$ cat src/rtl/mux_selftest_seq_if.sv
// Bus between the mux self-test sequencer and its controller/mux-under-test.
interface mux_selftest_seq_if;
  localparam int unsigned CNT_W = 4;
  localparam int unsigned VEC_W = 3;

  logic             start;
  logic             a;
  logic             b;
  logic             c;
  logic             z;
  logic             busy;
  logic             done;
  logic             pass;
  logic [CNT_W-1:0] fail_count;
  logic [VEC_W-1:0] first_fail_vec;

  modport master (
    output start, z,
    input  a, b, c, busy, done, pass, fail_count, first_fail_vec
  );

  modport slave (
    input  start, z,
    output a, b, c, busy, done, pass, fail_count, first_fail_vec
  );
endinterface

$ cat src/rtl/mux_selftest_seq.sv
// Sequencer that walks all eight {a,b,c} vectors through a 2:1 mux and
// reports mismatches of z against c ? b : a.
module mux_selftest_seq #(
  parameter int unsigned SETTLE = 1
) (
  input logic               clk,
  input logic               reset,
  mux_selftest_seq_if.slave bus
);
  localparam int unsigned CNT_W = 4;
  localparam int unsigned VEC_W = 3;

  typedef enum logic [2:0] {IDLE, DRIVE, WAIT, CHECK, FIN} state_t;

  state_t           state;
  state_t           state_nxt;
  logic [VEC_W-1:0] idx;
  logic [CNT_W-1:0] settle_cnt;
  logic             busy_nxt;
  logic             done_nxt;
  logic             mismatch_c;

  // Case-inequality so an unknown z is treated as a failure in simulation.
  assign mismatch_c = (bus.z !== (bus.c ? bus.b : bus.a));

  // State register, with busy/done flopped from the next-state decode.
  always_ff @(posedge clk or posedge reset) begin
    if (reset) begin
      state    <= IDLE;
      bus.busy <= 1'b0;
      bus.done <= 1'b0;
    end else begin
      state    <= state_nxt;
      bus.busy <= busy_nxt;
      bus.done <= done_nxt;
    end
  end

  // Next-state logic.
  always_comb begin
    state_nxt = state;
    case (state)
      IDLE:    if (bus.start) state_nxt = DRIVE;
      DRIVE:   state_nxt = WAIT;
      WAIT:    if (settle_cnt == '0) state_nxt = CHECK;
      CHECK:   state_nxt = (idx == VEC_W'(7)) ? FIN : DRIVE;
      FIN:     state_nxt = IDLE;
      default: state_nxt = IDLE;
    endcase
  end

  // Output decode, registered above.
  always_comb begin
    busy_nxt = 1'b0;
    done_nxt = 1'b0;
    case (state_nxt)
      DRIVE, WAIT, CHECK: busy_nxt = 1'b1;
      FIN:                done_nxt = 1'b1;
      default:            ;
    endcase
  end

  // Vector drive, settle timing and result bookkeeping.
  always_ff @(posedge clk or posedge reset) begin
    if (reset) begin
      idx                 <= '0;
      settle_cnt          <= '0;
      bus.a               <= 1'b0;
      bus.b               <= 1'b0;
      bus.c               <= 1'b0;
      bus.pass            <= 1'b0;
      bus.fail_count      <= '0;
      bus.first_fail_vec  <= '0;
    end else begin
      case (state)
        IDLE: begin
          {bus.a, bus.b, bus.c} <= '0;
          if (bus.start) begin
            idx                <= '0;
            bus.pass           <= 1'b0;
            bus.fail_count     <= '0;
            bus.first_fail_vec <= '0;
          end
        end
        DRIVE: begin
          {bus.a, bus.b, bus.c} <= idx;
          settle_cnt            <= CNT_W'(SETTLE - 1);
        end
        WAIT: begin
          if (settle_cnt != '0) settle_cnt <= settle_cnt - CNT_W'(1);
        end
        CHECK: begin
          if (mismatch_c) begin
            bus.fail_count <= bus.fail_count + CNT_W'(1);
            if (bus.fail_count == '0) bus.first_fail_vec <= idx;
          end
          if (idx != VEC_W'(7)) idx <= idx + VEC_W'(1);
        end
        FIN: begin
          bus.pass <= (bus.fail_count == '0);
        end
        default: ;
      endcase
    end
  end
endmodule

$ cat src/flat_wrapper.sv
// flat-port wrapper written by rule: the top's interface ports become plain ports
module mux_selftest_seq_flat 
#(
  parameter int unsigned SETTLE = 1
)
  (clk, reset, bus_start, bus_z, bus_a, bus_b, bus_c, bus_busy, bus_done, bus_pass, bus_fail_count, bus_first_fail_vec);
  mux_selftest_seq_if bus_i ();
  input logic clk;
  input logic reset;
  input wire logic [$bits(bus_i.start)-1:0] bus_start;
  input wire logic [$bits(bus_i.z)-1:0] bus_z;
  output wire logic [$bits(bus_i.a)-1:0] bus_a;
  output wire logic [$bits(bus_i.b)-1:0] bus_b;
  output wire logic [$bits(bus_i.c)-1:0] bus_c;
  output wire logic [$bits(bus_i.busy)-1:0] bus_busy;
  output wire logic [$bits(bus_i.done)-1:0] bus_done;
  output wire logic [$bits(bus_i.pass)-1:0] bus_pass;
  output wire logic [$bits(bus_i.fail_count)-1:0] bus_fail_count;
  output wire logic [$bits(bus_i.first_fail_vec)-1:0] bus_first_fail_vec;
  assign bus_i.start = bus_start;
  assign bus_i.z = bus_z;
  assign bus_a = bus_i.a;
  assign bus_b = bus_i.b;
  assign bus_c = bus_i.c;
  assign bus_busy = bus_i.busy;
  assign bus_done = bus_i.done;
  assign bus_pass = bus_i.pass;
  assign bus_fail_count = bus_i.fail_count;
  assign bus_first_fail_vec = bus_i.first_fail_vec;
  mux_selftest_seq #(.SETTLE(SETTLE)) u_core (.clk(clk), .reset(reset), .bus(bus_i));
endmodule
$ cat config.mk
export PLATFORM = ihp-sg13g2
export DESIGN_NAME = mux_selftest_seq_flat
export DESIGN_NICKNAME = d
export VERILOG_FILES = /design/src/rtl/mux_selftest_seq_if.sv /design/src/rtl/mux_selftest_seq.sv /design/src/flat_wrapper.sv
export SDC_FILE = /design/constraint.sdc
export NUM_CORES = 1
export LEC_CHECK = 0
export ABC_AREA = 1
export BUFFER_PORTS_ARGS = -buffer_cell sg13g2_buf_2
export CORE_AREA = 20 20 83 86
export CTS_CLUSTER_DIAMETER = 200
export CTS_CLUSTER_SIZE = 7
export DETAILED_ROUTE_END_ITERATION = 10
export DIE_AREA = 0 0 103 106
export HOLD_SLACK_MARGIN = 0.1
export PLACE_DENSITY = 0.72
export SLEW_MARGIN = 20
export SYNTH_ARGS = -nofsm -noshare
export SYNTH_HDL_FRONTEND = slang
export SYNTH_SLANG_ARGS = --single-unit
$ cat constraint.sdc
create_clock -name clk -period 1.25 [get_ports clk]
set_input_delay 0.25 -clock clk [delete_from_list [all_inputs] [get_ports clk]]
set_output_delay 0.25 -clock clk [all_outputs]
set_load 0.02 [all_outputs]
# --- After elaboration in Yosys (flattened, before gate mapping) ---
# Cells that the tools add are included.
op_classes:
  n_addsub: 3
  multipliers: 0
  div: 0
  order_cmp: 0
  eq_ne: 16
  shift: 0
  n_mux: 23
  n_bitwise: 0
  reduce_logical: 14
ops:
  columns: ["cell", "n"]
  rows:
  - ["3-bit 2-to-1 mux", 7]
  - ["4-bit case mux with 2 select lines", 2]
  - ["3-bit by 2-bit == test with 1-bit output (second input constant)", 4]
  - ["4-bit 2-to-1 mux", 3]
  - ["3-bit case mux with 2 select lines", 2]
  - ["3-bit case mux with 4 select lines", 1]
  - ["3-bit == test (second input constant)", 3]
  - ["4-bit logical NOT", 2]
  - ["2-bit by 1-bit inequality test with 1-bit output (second input constant)", 4]
  - ["1-bit case mux with 2 select lines", 4]
  - ["2-bit nonzero test", 4]
  - ["3-bit by 1-bit == test with 1-bit output (second input constant)", 2]
  - ["3-bit AND reduction", 2]
  - ["4-bit by 1-bit adder with 4-bit output (second input constant)", 1]
  - ["1-bit 2-to-1 mux", 4]
  - ["2-bit AND reduction", 2]
  - ["4-bit AND reduction", 1]
  - ["4-bit nonzero test", 1]
  - ["4-bit by 1-bit subtractor with 4-bit output (second input constant)", 1]
  - ["3-bit by 1-bit adder with 3-bit output (second input constant)", 1]
  - ["3-bit logical NOT", 1]
  - ["3-bit inequality test (second input constant)", 1]
  - ["3-bit OR reduction", 1]
  - ["2-bit inequality test (second input constant)", 1]
  - ["1-bit !== test", 1]
word_totals:
  reg_bits: 23
  latch_bits: 0
  ramBits: 0
  romBits: 0
  in_bits: 4
  out_inout_bits: 13
  word_cells: 67
  n_memories: 0

# --- Longest topological paths before layout ---
# Gate-level depths: netlist of the first run.
logic_depth:
  word_depth: 6
  mapped_depth: 10

# --- Worst setup path after synthesis of the first run ---
# OpenSTA, ideal clock, no wires.
synth_timing:
  kind: "reg-to-reg"
  start: "register u_core.bus.done (netlist name)"
  end: "register u_core.settle_cnt[0]"
  setup_time_ns: 0.127
  arrival_ns: 0.815
  required_ns: 1.123
  setup_slack_ns: 0.308
  path_stages_with_launch: 7
  path_buffers: 0
  synth_period_minus_slack_ns: 0.942
  cell_sequence: "dfrbpq_1 > inv_4 > nand3_1 > nor2_2 > nand2_2 > and2_2 > o21ai_1"
synth_rtl:
  columns: ["element", "line", "source"]
  rows:
  - ["to (signal assigned)", "mux_selftest_seq.sv:87", "settle_cnt <= CNT_W'(SETTLE - 1);"]
  - ["to (signal assigned)", "mux_selftest_seq.sv:90", "if (settle_cnt != '0) settle_cnt <= settle_cnt - CNT_W'(1);"]
  - ["to (decl)", "mux_selftest_seq.sv:18", "logic [CNT_W-1:0] settle_cnt;"]

# --- Final worst setup path of the first run ---
layout_timing:
  start: "register u_core.state[1]"
  end: "register u_core.bus.first_fail_vec[2] (netlist name)"
layout_via:
  elab_chain_len: 3
  elab_cells_between_ends: 8
  classes_between: "4 x eq/ne; 1 x mux; 3 x reduce/logical"
layout_lines:
  columns: ["element", "line", "source"]
  rows:
  - ["from (decl)", "mux_selftest_seq.sv:15", "state_t state;"]
  - ["from (signal assigned)", "mux_selftest_seq.sv:33", "state <= state_nxt;"]
  - ["3-bit by 2-bit == test with 1-bit output or 3-bit logical NOT (tied branches)", "mux_selftest_seq.sv:75", "case (state)"]
  - ["2-bit by 1-bit inequality test with 1-bit output (no source line), or another cell as far along", null, null]
  - ["4-bit AND reduction (no source line)", null, null]
# Several ways; a longest one is shown, not always the timed one.
# A chain may end at the register's enable or synchronous reset.

==> impl_results.md, run 1 <==
* TritonCTS clock tree: done
* GR Overflow Total at 0
* Worst EP arrival at 1.14 ns
* Syn_nets at 124
* Worst-Margin Slew at 0.208 ns
* Endpoints failing hold at 0
* Post-route DRC at 0
* TAP cells at 0
* Reg2reg path depth at 7
* Syn Area/Cell at 16.0 sq um
* P&R area growth vs syn at 11.8%
* Initial antenna violation count at 0
* Routed vias at 852
* Metal3 WL at 1.30 mm
* R2r startpoint: u_core.state[1]
* CTS Buf Count at 5
* Crit. Startpoint: u_core.state[1]
* DP Area at 2090 sq um
* Post-CTS Hold Buffers at 0
* WL Metal2 at 1.74 mm
* Unique masters post-synth at 21
* Worst-case vdd ir drop at 6.87 mV
* Pwr/cell area at 1070 nW/um^2
* Synth Warn # at 1
* Synthesized flop and latch total at 22
* Crit Path Class: flip-flop to flip-flop
* Post-DRT Antenna Nets at 0
* Slew Viols, Final at 0
* Clk root buf: buf_2
* Final period demand of the worst path at 1.06 ns
* DPL Wire Length at 2.39 mm
* Synth Instances at 120
* WHS Path Cells at 2
* Clk_skew at 0.00456 ns
* Sink Count at 22
* Layout cell share with drive strength beyond 1 at 21.1%
* DIE HEIGHT at 106 um
* Clock-pin slew on the worst setup and hold paths at 0.06 ns
* Largest net degree at the start of global routing at 9
* CTS H-tree depth at 2
* RSZ-0062 raised after global routing: false
* GP Congestion at 0.482
* Setup_tns at 0 ns
* Clock Tree Buf Depth at 2
* Initial Utilization at 50.9%
* Clock Latency Late Sink at 0.19 ns
* CP Launch Type: flip-flop
* Fmax at 948 MHz
* Hold Path Origin: u_core.bus.first_fail_vec[1]
* Leak at 113 nW
* Fill cell count at 201
* Wire per inst at 20.9 um
* Nets at 151
* Ant. Diodes at 0
* Vias in the first global route at 842
* Initial drt markers at 50
* Slew HR at 91.7%
* Placed insts at 140
* Crit Path Max Fanout at 5
* Placeable Area at 3770 sq um
* Final setup violating endpoints at 0
* Num rows at 16
* Router iterations before antenna repair at 4
* Post-route insts no fill at 147
* Req. time, crit path at 1.34 ns
* Hold Crit Class: flip-flop to flip-flop
* Post_cts resized at 0
* Ports at 17
* Max-fanout violation count at 0
* Post-route cell area at 2150 sq um
* Die Footprint at 10900 sq um
* Global-route wire length before repair at 5.05 mm
* Post-CTS Repair Setup Buffers at 0
* Metal4 routed WL at 37 um
* Top layer in use: Metal4
* Wirelength, routed at 3.07 mm
* Total GRT Usage at 4.32%
* Setup crit end kind: flip-flop
* Vias per cell at 5.80
* Status: complete, no violations
* Die width at 103 um
* # port buffers at 16
* Synth Cell Area at 1920 sq um
* Tcrit/Tclk final at 84.4%
* Max-cap violations at 0
* Part of the Yosys area used for sequential elements at 56.1%
-- power breakdown --
group | switching [mW] | internal, mW
clock network | 0.144 | 0.0847
logic | 0.422 | 0.258
registers | 0.127 | 1.27
-- final cells by class --
cell class,instances,area [sq um],share of cell area [%]
Clock inverter,2,10.9,0.507
Clock buffer,5,45.4,2.11
Inverter,17,105,4.90
Multi-Input combinational cell,80,724,33.7
Sequential cell,22,1080,50.2
Timing Repair Buffer,21,185,8.61
-- path summary, 6_finish.rpt --
kind	to	slack, ns
setup / recovery	u_core.bus.first_fail_vec[2]	0.19
hold / removal	u_core.bus.first_fail_vec[1]	0.31
hold reg to reg	u_core.bus.first_fail_vec[1]	0.31
min in group asynchronous	u_core.settle_cnt[1]	0.42
setup reg to reg	u_core.bus.first_fail_vec[2]	0.19
max in group asynchronous	u_core.bus.c	0.63
-- registers in the layout (all words and copies together), names as in the netlist --
| register | cells |
|---|---|
| u_core.bus.a | 1 |
| u_core.bus.b | 1 |
| u_core.bus.busy | 1 |
| u_core.bus.c | 1 |
| u_core.bus.done | 1 |
| u_core.bus.fail_count | 4 |
| u_core.bus.first_fail_vec | 3 |
| u_core.bus.pass | 1 |
| u_core.idx | 3 |
| u_core.settle_cnt | 4 |
| u_core.state | 2 |
-- stage by stage --
stage	setup WS, ns	power (mW)	util [%]	hold slack, ns
2_1_floorplan	0.308	1.87	-	0.272
3_5_place_dp	0.211	2.10	55.4	0.287
3_3_place_gp	0.222	2.08	55.4	0.278
4_1_cts	0.190	2.32	56.9	0.305
5_1_grt	0.0793	2.45	56.9	0.323
6_report	0.195	2.31	56.9	0.306
-- layout by cell type, fill, tap and decap left out, drive strengths merged --
master  synthesis  final
a21o            2      2
inv            17     19
xnor2           2      2
nor3            4      4
buf             1     26
nand3b          4      4
dfrbpq         22     22
nor2            4      4
nand3          13     13
nand2b          2      2
o21ai          14     14
a21oi           5      5
nand4           1      1
and2            2      2
nand2          27     27
-- cell usage after synthesis --
library cell  count  area, sq um
nand3b_1          4         50.8
and2_1            1         9.07
a21oi_1           5         45.4
nand2_1          25          181
buf_4             1         14.5
nor2_1            3         21.8
inv_1            14         76.2
nand4_1           1         10.9
nand2_2           2         21.8
and2_2            1         10.9
nand3_1          13          118
nor2_2            1         10.9
inv_2             1         7.26
o21ai_1          14          127
nor3_1            3         27.2
dfrbpq_1         22         1080
xnor2_1           2         29.0
inv_4             2         21.8
nand2b_1          2         18.1
nor3_2            1         16.3
a21o_1            2         25.4
-- layer usage --
layer,up-vias,GRT usage (%)
Metal5,-,0
Metal4,0,0
Metal3,10,6.68
Metal2,381,11.3
Metal1,461,-
-- kinds of logic (layout without fill, tap and decap cells) --
family | after synthesis | after routing | share of synthesized area, %
xor gates and xnor gates | 2 | 2 | 1.51
buffers and inverters | 18 | 45 | 6.23
and+or+nand+nor | 57 | 57 | 25.9
DFF | 22 | 22 | 56.1
AOI/OAI and AO/OA | 21 | 21 | 10.3
-- critical path, cell delays in order (launching register included) --
cell	delay [ns]
dfrbpq_1	0.23
inv_2	0.07
nor3_2	0.13
nand3_1	0.23
nand2_2	0.09
nand2_1	0.09
nand2_1	0.05
nand2_1	0.05
(Power assumes the default switching activity.)
==> run 2, diff against run 1 <==
--- a/config.mk
+++ b/config.mk
@@ -13,7 +13,7 @@
 export DETAILED_ROUTE_END_ITERATION = 10
 export DIE_AREA = 0 0 103 106
 export HOLD_SLACK_MARGIN = 0.1
-export PLACE_DENSITY = 0.72
+export PLACE_DENSITY = 0.75
 export SLEW_MARGIN = 20
 export SYNTH_ARGS = -nofsm -noshare
 export SYNTH_HDL_FRONTEND = slang
==> constraint.sdc (replaced) <==
create_clock -name clk -period 0.95 [get_ports clk]
set_input_delay 0.19 -clock clk [delete_from_list [all_inputs] [get_ports clk]]
set_output_delay 0.19 -clock clk [all_outputs]
set_load 0.02 [all_outputs]
==> run 2 against run 1 <==
  * Cell count grew 9.5%
  * Critical path depth stayed put
  * Die area did not move
  * Clock skew up 0.0066 ns
  * Highest routed layer unchanged
==> impl_results.md, run 2 (synthesis results as in run 1) <==
* Worst-Margin Slew at 0.180 ns
* Endpoints failing hold at 0
* Layout cell share with drive strength beyond 1 at 25.5%
* Commonest non-fill, non-tap cell in the layout: buf_2
* Crit Path Max Fanout at 5
* TritonCTS clock tree: done
* Worst-case vdd ir drop at 6.84 mV
* RSZ-0062 raised after global routing: true
* Placeable Area at 3770 sq um
* Slew Viols, Final at 0
* Max-cap violations at 0
* Leak at 105 nW
* Slew HR at 92.8%
* Pwr/cell area at 1390 nW/um^2
* Hold Crit Class: input port to flip-flop
* Final setup violating endpoints at 0
* Placed insts at 147
* Total GRT Usage at 4.48%
* Initial drt markers at 90
* Die Footprint at 10900 sq um
* Post-route DRC at 0
* Final period demand of the worst path at 0.905 ns
* DIE HEIGHT at 106 um
* Post-DRT Antenna Nets at 0
* Hold Path Origin: bus_start
* Clk root buf: buf_2
* P&R area growth vs syn at 18.5%
* Fill cell count at 208
* Worst EP arrival at 0.99 ns
* Router iterations before antenna repair at 4
* Setup crit end kind: flip-flop
* GR Overflow Total at 0
* Initial Utilization at 50.9%
* CP peak stage delay at 0.21 ns
* Tot Pwr at 3.16 mW
* # port buffers at 16
* CTS H-tree depth at 2
* Initial antenna violation count at 0
* DPL Wire Length at 2.50 mm
* Ports at 17
* Post-route insts no fill at 161
* Req. time, crit path at 1.04 ns
* CP Launch Type: flip-flop
* Crit. Startpoint: u_core.state[0]
* Clock-pin slew on the worst setup and hold paths at 0.06 ns
* Status: complete, no violations
* TAP cells at 0
* Largest net degree at the start of global routing at 8
* Die width at 103 um
* Slowest CP cell: dfrbpq_2
* Crit Path Class: flip-flop to flip-flop
* Num rows at 16
* R2r startpoint: u_core.state[0]
* Vias per cell at 5.65
* Fmax at 1100 MHz
* Sink Count at 22
* Wire per inst at 20.6 um
* Most frequent cells in the layout: 23 x buf_2, 22 x nand2_1, 17 x buf_1, 16 x dfrbpq_1, 15 x inv_1
* CTS Buf Count at 5
* Vias in the first global route at 917
* Ant. Diodes at 0
* Global-route wire length before repair at 5.31 mm
* Clk_skew at 0.0112 ns
* Worst-path cell chain: inv_4 -> nor3_2 -> nand3_1 -> nand2_2 -> nand2_2 -> nand2_1 -> nand2_1
* Largest regs: u_core.bus.fail_count (4), u_core.settle_cnt (4)
* Wirelength, routed at 3.31 mm
* GP Congestion at 0.483
* Clock Tree Buf Depth at 2
* Routed vias at 909
* Tcrit/Tclk final at 95.3%
* Nets at 165
* Max-fanout violation count at 0
* Clock Latency Late Sink at 0.20 ns
* Post-CTS Hold Buffers at 0
[run 2: cell count changes in the layout (fill, tap and decap cells not counted), sizes merged]
cell	change
buf	+14
[run 2: critical path, delay by kind of cell, from the launching register on]
family	cells	cell delay (ns)
flops	1	0.21
buf+inv	1	0.03
simple gates	6	0.54
[run 2: path summary, 6_finish.rpt]
path	to	slack (ns)	depth (start not counted)
max	u_core.bus.first_fail_vec[0]	0.04	7
max in group asynchronous	u_core.bus.fail_count[0]	0.43	3
min reg2reg	u_core.bus.first_fail_vec[1]	0.30	2
min in group asynchronous	u_core.bus.c	0.31	2
max reg2reg	u_core.bus.first_fail_vec[0]	0.04	7
min	u_core.bus.pass	0.27	4
[run 2: per-stage QoR]
| step | utilization, % | instance area [sq um] | worst slack (ns) | setup TNS, ns | hold slack (ns) |
|---|---|---|---|---|---|
| 2_1_floorplan | - | 1920 | 0.00835 | 0 | 0.272 |
| 3_3_place_gp | 56.7 | 2140 | 0.0336 | 0 | 0.277 |
| 3_5_place_dp | 56.7 | 2140 | 0.0142 | 0 | 0.282 |
| 4_1_cts | 58.2 | 2200 | 0.00275 | 0 | 0.272 |
| 5_1_grt | 60.3 | 2280 | -0.0159 | -0.0305 | 0.255 |
| 6_report | 60.3 | 2280 | 0.0446 | 0 | 0.275 |
[run 2: power breakdown]
group / total [mW] / switching, mW / internal [mW]
clock network: 0.304 / 0.193 / 0.111
registers: 1.84 / 0.149 / 1.69
logic: 1.02 / 0.619 / 0.400
total: 3.16 / 0.961 / 2.20
[run 2: cell type report]
class / count / area, sq um / area share [%]
Sequential cell: 22 / 1090 / 47.8
Multi-Input combinational cell: 80 / 735 / 32.3
Timing Repair Buffer: 35 / 287 / 12.6
Inverter: 17 / 111 / 4.86
Clock buffer: 5 / 45.4 / 1.99
Clock inverter: 2 / 10.9 / 0.478
[run 2: layer usage]
metal / global-route usage (%) / wire, um
Metal2: 12.1 / 1800
Metal3: 6.65 / 1450
Metal4: 0 / 64
Metal5: 0 / 0
[run 2: timing repair]
action                                 4_1_cts  5_1_grt
gates resized for setup                      0       12
setup buffers                                0        7
pin swaps                                    1        4
endpoints found under the hold margin        0        0
setup endpoints to repair                    2       14
==> run 3, diff against run 2 <==
--- a/config.mk
+++ b/config.mk
@@ -13,7 +13,7 @@
 export DETAILED_ROUTE_END_ITERATION = 10
 export DIE_AREA = 0 0 103 106
 export HOLD_SLACK_MARGIN = 0.1
-export PLACE_DENSITY = 0.75
+export PLACE_DENSITY = 0.72
 export SLEW_MARGIN = 20
 export SYNTH_ARGS = -nofsm -noshare
 export SYNTH_HDL_FRONTEND = slang
==> constraint.sdc (replaced) <==
create_clock -name clk -period 1.1 [get_ports clk]
set_input_delay 0.22 -clock clk [delete_from_list [all_inputs] [get_ports clk]]
set_output_delay 0.22 -clock clk [all_outputs]
set_load 0.02 [all_outputs]
==> run 3 against run 2 <==
  * Non-clock buffer count decreased by 11
  * Register-to-register slack gained 0.06 ns
  * Clock skew rose by 0.0040 ns
  * Via count fell by 3.2%
  * Worst hold slack about the same
  * Sequential share of layout area up 1.8 points
  * Critical path depth up 1
  * Cell area decreased by 4.3%
  * Power fell by 16%
  * Combinational power shrank 23%
  * First-iteration DRC count decreased by 18%
  * Clock power is 13% lower
  * Critical path type unchanged
  * Largest power group unchanged
==> impl_results.md, run 3 (synthesis results as in run 1) <==
* Status: complete, no violations
* Crit Path Max Fanout at 5
* Register area at 1080 sq um
* CTS Buf Count at 5
* DPL Wire Length at 2.47 mm
* Clk_skew at 0.0152 ns
* Worst-case vdd ir drop at 38.5 mV
* GR Overflow Total at 0
* Crit. Startpoint: u_core.state[1]
* CP peak stage delay at 0.23 ns
* Initial drt markers at 74
* Pwr/cell area at 1220 nW/um^2
* Vias per cell at 5.87
* Req. time, crit path at 1.18 ns
* Layout cell share with drive strength beyond 1 at 22.0%
* Commonest non-fill, non-tap cell in the layout: nand2_1
* Leak at 105 nW
* Global-route wire length before repair at 5.13 mm
* Ant. Diodes at 0
* Placeable Area at 3770 sq um
* Most frequent cells in the layout: 25 x nand2_1, 22 x buf_2, 20 x dfrbpq_1, 16 x inv_1, 14 x o21ai_1
* Worst-Margin Slew at 0.210 ns
* FF-to-FF setup slack at 0.10 ns
* DIE HEIGHT at 106 um
* Post-DRT Antenna Nets at 0
* Fmax at 1000 MHz
* Initial antenna violation count at 0
* GP Congestion at 0.484
* Slew HR at 91.6%
* Cell mode on critical path: nand2_1
* Die Footprint at 10900 sq um
* Wirelength, routed at 3.16 mm
* Worst setup path endpoint: u_core.bus.first_fail_vec[2]
* TritonCTS clock tree: done
* Initial Utilization at 50.9%
* Area of the multi-input gates at 724 sq um
* Hold WS at 0.275 ns
* Clock Latency Late Sink at 0.20 ns
* Final period demand of the worst path at 0.999 ns
* Metal3 WL at 1.37 mm
* Setup crit end kind: flip-flop
* Endpoints failing hold at 0
* Nets at 154
* Metal4 routed WL at 39 um
* Clock Tree Buf Depth at 2
* Reg2reg path depth at 8
* R2r startpoint: u_core.state[1]
* Die width at 103 um
* Largest net degree at the start of global routing at 9
* Vias in the first global route at 846
* Tcrit/Tclk final at 90.8%
* Core Util, Final at 57.7%
* Post-CTS Hold Buffers at 0
* Worst-path cell chain: inv_2 -> nor3_2 -> nand3_1 -> buf_4 -> nand2_2 -> nand2_1 -> nand2_1 -> nand2_1
* Clock-pin slew on the worst setup and hold paths at 0.07 ns
* Router iterations before antenna repair at 4
* Post-route cell area at 2180 sq um
* Wire per inst at 21.1 um
* WP depth at 8
* Ports at 17
* Total GRT Usage at 4.33%
* Tot Pwr at 2.65 mW
* WL Metal2 at 1.75 mm
* Max-cap violations at 0
* P&R area growth vs syn at 13.4%
* Crit Path Class: flip-flop to flip-flop
* Max-fanout violation count at 0
* Routed vias at 880
* Final setup violating endpoints at 0
* Worst EP arrival at 1.08 ns
* Setup ws final at 0.101 ns
* Slowest CP cell: dfrbpq_2
* Clk root buf: buf_2
* Slew Viols, Final at 0
* CP Launch Type: flip-flop
* Num rows at 16
* Setup WS pre-CTS at 0.0828 ns
* Sink Count at 22
* CP bufs+invs at 2
* CTS H-tree depth at 2
* Hold Crit Class: input port to async pin
* Fill cell count at 217
* TAP cells at 0
* Terminus of the critical flop-to-flop path: u_core.bus.first_fail_vec[2]
* Post-route DRC at 0
* Crit-path leading delay family: simple AND/OR/NAND/NOR gates
* # port buffers at 16
* DP Area at 2100 sq um
* Largest regs: u_core.bus.fail_count (4), u_core.settle_cnt (4)
run 3: cell type report:
cell class / count / share of cell area, %
multi-input cells: 80 / 33.2
clock inverters: 2 / 0.500
clock buffers: 5 / 2.08
inverters: 17 / 4.83
flip-flops and latches: 22 / 49.6
repair buffers: 24 / 9.74
run 3: routing by layer:
| layer | vias to the layer above | part of all wire (%) | track usage, % |
|---|---|---|---|
| Metal5 | - | 0.063 | 0 |
| Metal4 | 2 | 1.2 | 0 |
| Metal3 | 13 | 43 | 6.85 |
| Metal2 | 396 | 55 | 11.1 |
| Metal1 | 469 | - | - |
run 3: worst register-to-register path: stages, from the launching register on:
cell	delay, ns
dfrbpq_2	0.23
inv_2	0.06
nor3_2	0.13
nand3_1	0.11
buf_4	0.11
nand2_2	0.05
nand2_1	0.09
nand2_1	0.05
nand2_1	0.04
run 3: timing repair:
| item | CTS | global route |
|---|---|---|
| gates resized for setup | 0 | 2 |
| setup endpoints to repair | 0 | 5 |
| setup buffers | 0 | 1 |
run 3: worst min path at each step:
stage                            startpoint                           end  slack (ns)  cells after the start
6_report                              reset          u_core.settle_cnt[0]        0.28                      2
4_1_cts                               reset          u_core.settle_cnt[1]        0.28                      2
3_3_place_gp   u_core.bus.first_fail_vec[0]  u_core.bus.first_fail_vec[0]        0.27                      2
2_1_floorplan          u_core.settle_cnt[3]          u_core.settle_cnt[3]        0.27                      2
5_1_grt                               reset          u_core.settle_cnt[1]        0.27                      2
3_5_place_dp   u_core.bus.first_fail_vec[1]  u_core.bus.first_fail_vec[1]        0.28                      2
run 3: power by group:
part	switching, mW	internal (mW)	total (mW)
registers	0.145	1.45	1.59
logic	0.484	0.305	0.789
clock network	0.169	0.0965	0.266
total	0.798	1.85	2.65
run 3: through the flow:
stage / setup TNS [ns] / cells
6_report: 0 / 150
5_1_grt: -0.00368 / 150
4_1_cts: 0 / 149
3_5_place_dp: 0 / 142
3_3_place_gp: 0 / 142
2_1_floorplan: 0 / 120
